<file path="config.mk">
export PLATFORM = asap7
export DESIGN_NAME = fetch_controller_flat
export DESIGN_NICKNAME = d
export VERILOG_FILES = /design/src/rtl/fetch_controller_pkg.sv /design/src/rtl/fetch_controller_if.sv /design/src/rtl/fetch_controller_buffer.sv /design/src/rtl/fetch_controller.sv /design/src/flat_wrapper.sv
export SDC_FILE = /design/constraint.sdc
export NUM_CORES = 1
export LEC_CHECK = 0
export ABC_CLOCK_PERIOD_IN_PS = 320
export BUFFER_PORTS_ARGS = -buffer_cell BUFx4_ASAP7_75t_R
export CAP_MARGIN = 10
export CELL_PAD_IN_SITES_DETAIL_PLACEMENT = 1
export CELL_PAD_IN_SITES_GLOBAL_PLACEMENT = 1
export CORE_MARGIN = 0.75
export CORE_UTILIZATION = 37
export CORNER = BC
export DETAILED_ROUTE_END_ITERATION = 8
export GPL_ROUTABILITY_DRIVEN = 0
export PLACE_DENSITY = 0.77
export SLEW_MARGIN = 10
export SYNTH_ARGS = -nofsm -noshare
export SYNTH_HDL_FRONTEND = slang
export SYNTH_HIERARCHICAL = 1
export SYNTH_MINIMUM_KEEP_SIZE = 0
export SYNTH_SLANG_ARGS = --single-unit
export TNS_END_PERCENT = 1
</file>
<file path="constraint.sdc">
# times in ps, capacitances in fF
create_clock -name clk -period 320 [get_ports clk]
set_input_delay 16 -clock clk [delete_from_list [all_inputs] [get_ports clk]]
set_output_delay 16 -clock clk [all_outputs]
set_load 1 [all_outputs]
</file>
<file path="src/rtl/fetch_controller_pkg.sv">
// Shared types and constants for the instruction fetch controller.
// Holds the FSM state encoding and the fetch-buffer entry layout.
package fetch_controller_pkg;

   localparam int          PC_W = 32;
   localparam logic [31:0] NOP  = 32'h0000_0013;

   typedef enum logic [1:0] {
      BOOT = 2'b00,
      RUN  = 2'b01,
      HALT = 2'b10
   } state_t;

   typedef struct packed {
      logic [PC_W-1:0] pc;
      logic [31:0]     instr;
      logic            misalign;
   } fb_entry_t;

   function automatic logic [PC_W-1:0] align_pc(input logic [PC_W-1:0] pc);
      return {pc[PC_W-1:2], 2'b00};
   endfunction

endpackage

</file>
<file path="src/rtl/fetch_controller_if.sv">
// Fetch-to-decode handshake bundle.
// master drives the head entry, slave returns if_ready.
interface fetch_controller_if;
   import fetch_controller_pkg::*;

   logic            if_valid;
   logic            if_ready;
   logic [31:0]     if_instr;
   logic [PC_W-1:0] if_pc;
   logic            if_misalign;

   modport master (
      output if_valid,
      output if_instr,
      output if_pc,
      output if_misalign,
      input  if_ready
   );

   modport slave (
      input  if_valid,
      input  if_instr,
      input  if_pc,
      input  if_misalign,
      output if_ready
   );

endinterface

</file>
<file path="src/rtl/fetch_controller_buffer.sv">
// Small synchronous FIFO of fetched entries with a flush input.
// Head reads as all-zero while empty.
module fetch_buffer
   import fetch_controller_pkg::*;
#(
   parameter int DEPTH = 2
) (
   input  logic      clk,
   input  logic      rst_n,
   input  logic      flush,
   input  logic      push,
   input  fb_entry_t push_data,
   input  logic      pop,
   output fb_entry_t head,
   output logic      valid,
   output logic      full
);

   localparam int PW = (DEPTH > 2) ? 2 : 1;

   fb_entry_t     mem_q [DEPTH];
   logic [PW-1:0] rd_q;
   logic [PW-1:0] wr_q;
   logic [PW:0]   cnt_q;
   logic          do_pop;
   logic          do_push;

   assign valid   = (cnt_q != '0);
   assign full    = (cnt_q == (PW+1)'(DEPTH));
   assign do_pop  = pop & valid;
   assign do_push = push & (~full | do_pop);
   assign head    = valid ? mem_q[rd_q] : '0;

   // Pointer and occupancy update; reset and flush both empty the FIFO.
   always_ff @(posedge clk) begin
      if (!rst_n || flush) begin
         rd_q  <= '0;
         wr_q  <= '0;
         cnt_q <= '0;
      end else begin
         if (do_pop)
            rd_q <= rd_q + PW'(1);
         if (do_push)
            wr_q <= wr_q + PW'(1);
         unique case ({do_push, do_pop})
            2'b10:   cnt_q <= cnt_q + 1'b1;
            2'b01:   cnt_q <= cnt_q - 1'b1;
            default: cnt_q <= cnt_q;
         endcase
      end
   end

   // Entry storage; a write racing a flush is dropped.
   always_ff @(posedge clk) begin
      if (rst_n && !flush && do_push)
         mem_q[wr_q] <= push_data;
   end

endmodule

</file>
<file path="src/rtl/fetch_controller.sv">
// Instruction fetch controller: sequential PC, redirect, halt and
// a small decoupling buffer feeding decode.
module fetch_controller
   import fetch_controller_pkg::*;
#(
   parameter logic [PC_W-1:0] RESET_PC = 32'h0000_0000,
   parameter int              DEPTH    = 2
) (
   input  logic            clk,
   input  logic            rst_n,
   output logic [PC_W-1:0] imem_addr,
   input  logic [31:0]     imem_rdata,
   input  logic            redirect_valid,
   input  logic [PC_W-1:0] redirect_pc,
   input  logic            halt_req,
   fetch_controller_if.master dec,
   output logic [31:0]     fetch_count
);

   state_t          state_q;
   state_t          state_d;
   logic [PC_W-1:0] fetch_pc_q;
   logic            mis_q;
   logic            pop;
   logic            push_req;
   logic            fb_full;
   logic            fb_valid;
   fb_entry_t       fb_head;
   fb_entry_t       fb_in;

   assign imem_addr = fetch_pc_q;
   assign pop       = dec.if_valid & dec.if_ready;

   assign fb_in.pc       = fetch_pc_q;
   assign fb_in.instr    = imem_rdata;
   assign fb_in.misalign = mis_q;

   // Next state and fetch permission.
   always_comb begin
      state_d  = state_q;
      push_req = 1'b0;
      unique case (state_q)
         BOOT: state_d = RUN;
         RUN: begin
            if (halt_req)
               state_d = HALT;
            else
               push_req = ~fb_full | pop;
         end
         HALT: begin
            if (!halt_req)
               state_d = RUN;
         end
         default: state_d = BOOT;
      endcase
   end

   // State register.
   always_ff @(posedge clk) begin
      if (!rst_n)
         state_q <= BOOT;
      else
         state_q <= state_d;
   end

   // Fetch PC and pending misalign flag; redirect beats a push.
   always_ff @(posedge clk) begin
      if (!rst_n) begin
         fetch_pc_q <= RESET_PC;
         mis_q      <= 1'b0;
      end else if (redirect_valid) begin
         fetch_pc_q <= align_pc(redirect_pc);
         mis_q      <= |redirect_pc[1:0];
      end else if (push_req) begin
         fetch_pc_q <= fetch_pc_q + 32'd4;
         mis_q      <= 1'b0;
      end
   end

   // Count decode handshakes, including ones in a redirect cycle.
   always_ff @(posedge clk) begin
      if (!rst_n)
         fetch_count <= '0;
      else if (pop)
         fetch_count <= fetch_count + 32'd1;
   end

   fetch_buffer #(
      .DEPTH (DEPTH)
   ) u_buf (
      .clk       (clk),
      .rst_n     (rst_n),
      .flush     (redirect_valid),
      .push      (push_req),
      .push_data (fb_in),
      .pop       (pop),
      .head      (fb_head),
      .valid     (fb_valid),
      .full      (fb_full)
   );

   assign dec.if_valid    = fb_valid;
   assign dec.if_instr    = fb_head.instr;
   assign dec.if_pc       = fb_head.pc;
   assign dec.if_misalign = fb_head.misalign;

endmodule

</file>
<file path="src/flat_wrapper.sv">
// flat-port wrapper written by rule: the top's interface ports become plain ports
module fetch_controller_flat import fetch_controller_pkg::*;
#(
   parameter logic [PC_W-1:0] RESET_PC = 32'h0000_0000,
   parameter int              DEPTH    = 2
)
  (clk, rst_n, imem_addr, imem_rdata, redirect_valid, redirect_pc, halt_req, fetch_count, dec_if_valid, dec_if_instr, dec_if_pc, dec_if_misalign, dec_if_ready);
  fetch_controller_if dec_i ();
  input  logic clk;
  input  logic rst_n;
  output logic [PC_W-1:0] imem_addr;
  input  logic [31:0] imem_rdata;
  input  logic redirect_valid;
  input  logic [PC_W-1:0] redirect_pc;
  input  logic halt_req;
  output logic [31:0] fetch_count;
  output wire logic [$bits(dec_i.if_valid)-1:0] dec_if_valid;
  output wire logic [$bits(dec_i.if_instr)-1:0] dec_if_instr;
  output wire logic [$bits(dec_i.if_pc)-1:0] dec_if_pc;
  output wire logic [$bits(dec_i.if_misalign)-1:0] dec_if_misalign;
  input wire logic [$bits(dec_i.if_ready)-1:0] dec_if_ready;
  assign dec_if_valid = dec_i.if_valid;
  assign dec_if_instr = dec_i.if_instr;
  assign dec_if_pc = dec_i.if_pc;
  assign dec_if_misalign = dec_i.if_misalign;
  assign dec_i.if_ready = dec_if_ready;
  fetch_controller #(.RESET_PC(RESET_PC), .DEPTH(DEPTH)) u_core (.clk(clk), .rst_n(rst_n), .imem_addr(imem_addr), .imem_rdata(imem_rdata), .redirect_valid(redirect_valid), .redirect_pc(redirect_pc), .halt_req(halt_req), .dec(dec_i), .fetch_count(fetch_count));
endmodule
</file>
==> run summary <==
## Critical path
- DFFHQNx1_ASAP7_75t_R — slowest library cell on the worst path
- flop — Critical Path Start Type
- NAND2x1_ASAP7_75t_R — Worst path most repeated cell
- 380 ps — required arrival time at the worst endpoint
- reg -> reg — CP Class
- 368 ps — Crit path arrival time
- NAND2x1 -> NAND2x1 -> AO211x2 -> INVx2 -> OA31x2 -> BUFx6f -> AOI21x1 -> AO21x2 -> BUFx2 — cells along the critical path
- 55 ps — slowest cell delay on critical path
- flop — Critical Path Sink Type
- 54 — CP Max Fanout

## Floorplanning
- 199 — Boundary Pins
- 21.3 um — horizontal die dimension
- 37.1% — initial core utilization
- 390 um2 — floorplan core area
- 453 um2 — area enclosed by the die boundary
- 21.3 um — height of the die
- 73 — Core Rows

## Route
- 11,419 — overall via count from detail_route
- 6.98 — via count normalized by instance count
- 237 — 1st-iter DRT viols
- 0 — count of nets left with antenna violations after detail routing
- 3630 um — total wirelength of the detailed-routed design
- 2.22 um — routed wirelength normalized by instance count
- 4 — router iterations before antenna repair
- 0 — post-detailed-route DRC marker count

## Power and ir drop
- 25.2% — fraction of power spent switching nets
- 34.6% — power share of the clock group
- 14,700 nW/um2 — areal power density over the cells
- 2.03 mW — internal power
- 122 nW — Pleak
- 45.7% — sequential power share
- 19.8% — logic gate share of total power
- 5960 uV — worst voltage drop across the vdd grid
- 0.684 mW — switching component of the power

## STA
- 0 — setup violation total in the final timing report
- 0 — final number of hold-violating endpoints
- 3.17 ps — Min Hold Slack
- 168 ps — transition time at the pin with the least slew margin
- 47.6% — Max-slew headroom
- 308 ps — final worst path period need
- 5.08 ps — largest clock skew in the final design
- 11.9 ps — Worst Slack Setup Final
- no — unrepaired setup endpoints after global routing
- 0 ps — setup_tns
- 0 — total count of max-transition violations in the final report
- 96.3% — part of the cycle the worst path needs
- 3.25 GHz — Fmax

## Placement
- 43.4 ps — pre-CTS setup slack
- 2320 um — Final HPWL DP
- 196 — buffers added on ports
- 162 um2 — Placement Cell Area

## Synthesis
- DFFHQNx1_ASAP7_75t_R, OA211x2_ASAP7_75t_R, AO21x2_ASAP7_75t_R — ranking of synthesized cells by area
- 0.128 um2 — mean post-synth cell area
- 40.3% — area share of the largest cell type after synthesis
- 40.3% — Seq/Total Area, Yosys
- 1,131 — number of instances in the synthesized netlist
- DFFHQNx1_ASAP7_75t_R, INVx1_ASAP7_75t_R, AND3x1_ASAP7_75t_R, NAND2x1_ASAP7_75t_R, AO21x2_ASAP7_75t_R — Post-synth top cells
- DFFHQNx1_ASAP7_75t_R — cell accounting for the most synthesized area
- 0% — ys async rst share
- 145 um2 — area of the mapped netlist
- DFFHQNx1_ASAP7_75t_R — most frequent cell after synthesis
- 39 — number of distinct library cells after synthesis
- 34 — number of warning messages in the yosys log
- DFFHQNx1_ASAP7_75t_R — Post-synth top flop
- 200 — #FFs+latches synth

## Clock network
- 193 — hold bufs inserted after CTS
- 2 — number of buffers on the longest clock path
- built — CTS tree
- BUFx4_ASAP7_75t_R — clock root buffer
- 200 — total number of clock tree sinks
- 0 — number of buffers added for setup after CTS
- 16 ps — clock transition time at the flip-flop clock pins of the worst setup and hold paths
- 0 — count of cells resized by post-cts repair
- 66 ps — clock network latency to the later pin of the worst-skew pair
- 4 — H-tree level count
- 17 — number of buffers created by CTS

## Outcome
- finished, final reports clean — outcome

## Global routing
- 5720 um — wire length of the first global-routing pass
- 79 — maximum number of pins on one net before global-route repair
- 11,241 — number of global-route vias before repair
- 0 — total global routing overflow
- 9.72% — gr usage total

## Layout
- 0 — n_diodes
- 48.4% — fraction of layout cells with a size suffix above 1
- 184 um2 — Final Cell Area
- 2,592 — number of filler cells placed in the layout
- 47.2% — core occupancy in the finished layout
- 27.1% — area added between synthesis and finish
- 1,546 — number of nets in the final layout

## Run
- 0 — reported max-cap violation count

## Hold path
- in -> reg — class of the most critical hold timing path

final timing paths:
| path | from | end | slack, ps | cells past startpoint |
|---|---|---|---|---|
| worst max register to register | u_core/u_buf/cnt_q[1] | u_core/u_buf/mem_q[0][7] | 12 | 9 |
| worst min register to register | u_core/u_buf/mem_q[1][26] | u_core/u_buf/mem_q[1][26] | 45 | 2 |
| worst min-delay path | imem_rdata[9] | u_core/u_buf/mem_q[1][10] | 3 | 5 |
| worst max-delay path | u_core/u_buf/cnt_q[1] | u_core/u_buf/mem_q[0][7] | 12 | 9 |
per-layer routing:
layer | up-vias | global-route usage, % | wire length [um]
M1 | 4501 | - | -
M2 | 6271 | 22.3 | 1490
M3 | 530 | 20.0 | 1800
M4 | 117 | 3.02 | 254
M5 | 0 | 1.96 | 86
M6 | 0 | 0 | 0
M7 | - | 0 | 0
per-stage QoR:
step / std cells / power, mW
global route: 1636 / 2.78
global placement: 1406 / 1.70
finish: 1636 / 2.71
floorplan: 1136 / 1.63
detailed placement: 1406 / 1.71
CTS: 1631 / 2.72
state kept, by name (all words and copies together), names as in the netlist, named ones only:
signal,count
u_core/u_buf/mem_q,130
u_core/fetch_count,32
u_core/imem_addr,30
u_core/state_q,2
u_core/u_buf/cnt_q,2
u_core/mis_q,1
u_core/u_buf/rd_q,1
u_core/u_buf/wr_q,1
power by group through the flow:
stage / logic (mW) / clock network, mW / registers, mW
after floorplan: 0.364 / 0 / 1.26
after global placement: 0.434 / 0 / 1.27
after detailed placement: 0.439 / 0 / 1.27
after CTS: 0.531 / 0.947 / 1.24
after global routing: 0.562 / 0.976 / 1.24
final: 0.535 / 0.937 / 1.24
layout by cell type (no fill, tap or decap), types with 3 or more instances in the layout:
cell type	synthesis	final
DFFHQNx1_ASAP7_75t_R	200	199
BUFx2_ASAP7_75t_R	51	198
BUFx4_ASAP7_75t_R	0	197
INVx1_ASAP7_75t_R	141	141
AND3x1_ASAP7_75t_R	93	92
NAND2x1_ASAP7_75t_R	88	88
AO21x2_ASAP7_75t_R	80	80
OA211x2_ASAP7_75t_R	77	77
AO21x1_ASAP7_75t_R	71	71
AOI21x1_ASAP7_75t_R	65	65
AND2x2_ASAP7_75t_R	44	44
OR3x1_ASAP7_75t_R	41	41
OR4x1_ASAP7_75t_R	25	25
XNOR2x2_ASAP7_75t_R	22	22
OA21x2_ASAP7_75t_R	20	20
BUFx10_ASAP7_75t_R	0	16
OR2x2_ASAP7_75t_R	14	14
OAI21x1_ASAP7_75t_R	13	13
BUFx3_ASAP7_75t_R	19	9
OR4x2_ASAP7_75t_R	8	8
NOR2x1_ASAP7_75t_R	7	7
OR5x1_ASAP7_75t_R	6	6
XNOR2x1_ASAP7_75t_R	6	6
TIELOx1_ASAP7_75t_R	1	6
BUFx24_ASAP7_75t_R	0	5
BUFx6f_ASAP7_75t_R	4	5
AND4x1_ASAP7_75t_R	4	4
INVx5_ASAP7_75t_R	0	3
BUFx12_ASAP7_75t_R	0	3
layout make-up:
cell class	instances	area [um2]	share of cell area, %
clock buffer	26	6.05	3.29
clock inverter	6	1.05	0.571
inverter	143	6.28	3.42
multi-input combinational	700	71.3	38.7
sequential	200	58.3	31.7
tap	146	4.26	2.32
tie	6	0.262	0.143
timing repair buffer	409	36.4	19.8
kinds of logic after synthesis:
family / share of synthesized area [%]
buffers and inverters: 10.4
AO/OA/AOI/OAI: 24.8
XOR/XNOR: 3.39
adder cells (fa/ha/maj): 0.0907
AND/OR/NAND/NOR: 21.0
other: 0.0302
flip-flops: 40.3
worst max-delay path, delay by kind of cell, from the launching register on:
kind                   cells  cell delay (ps)
AND/OR/NAND/NOR            2               39
flip-flops                 1               55
buffers and inverters      3               55
AO/OA/AOI/OAI              4              100
Note: power is estimated with default switching activity, not from simulation.
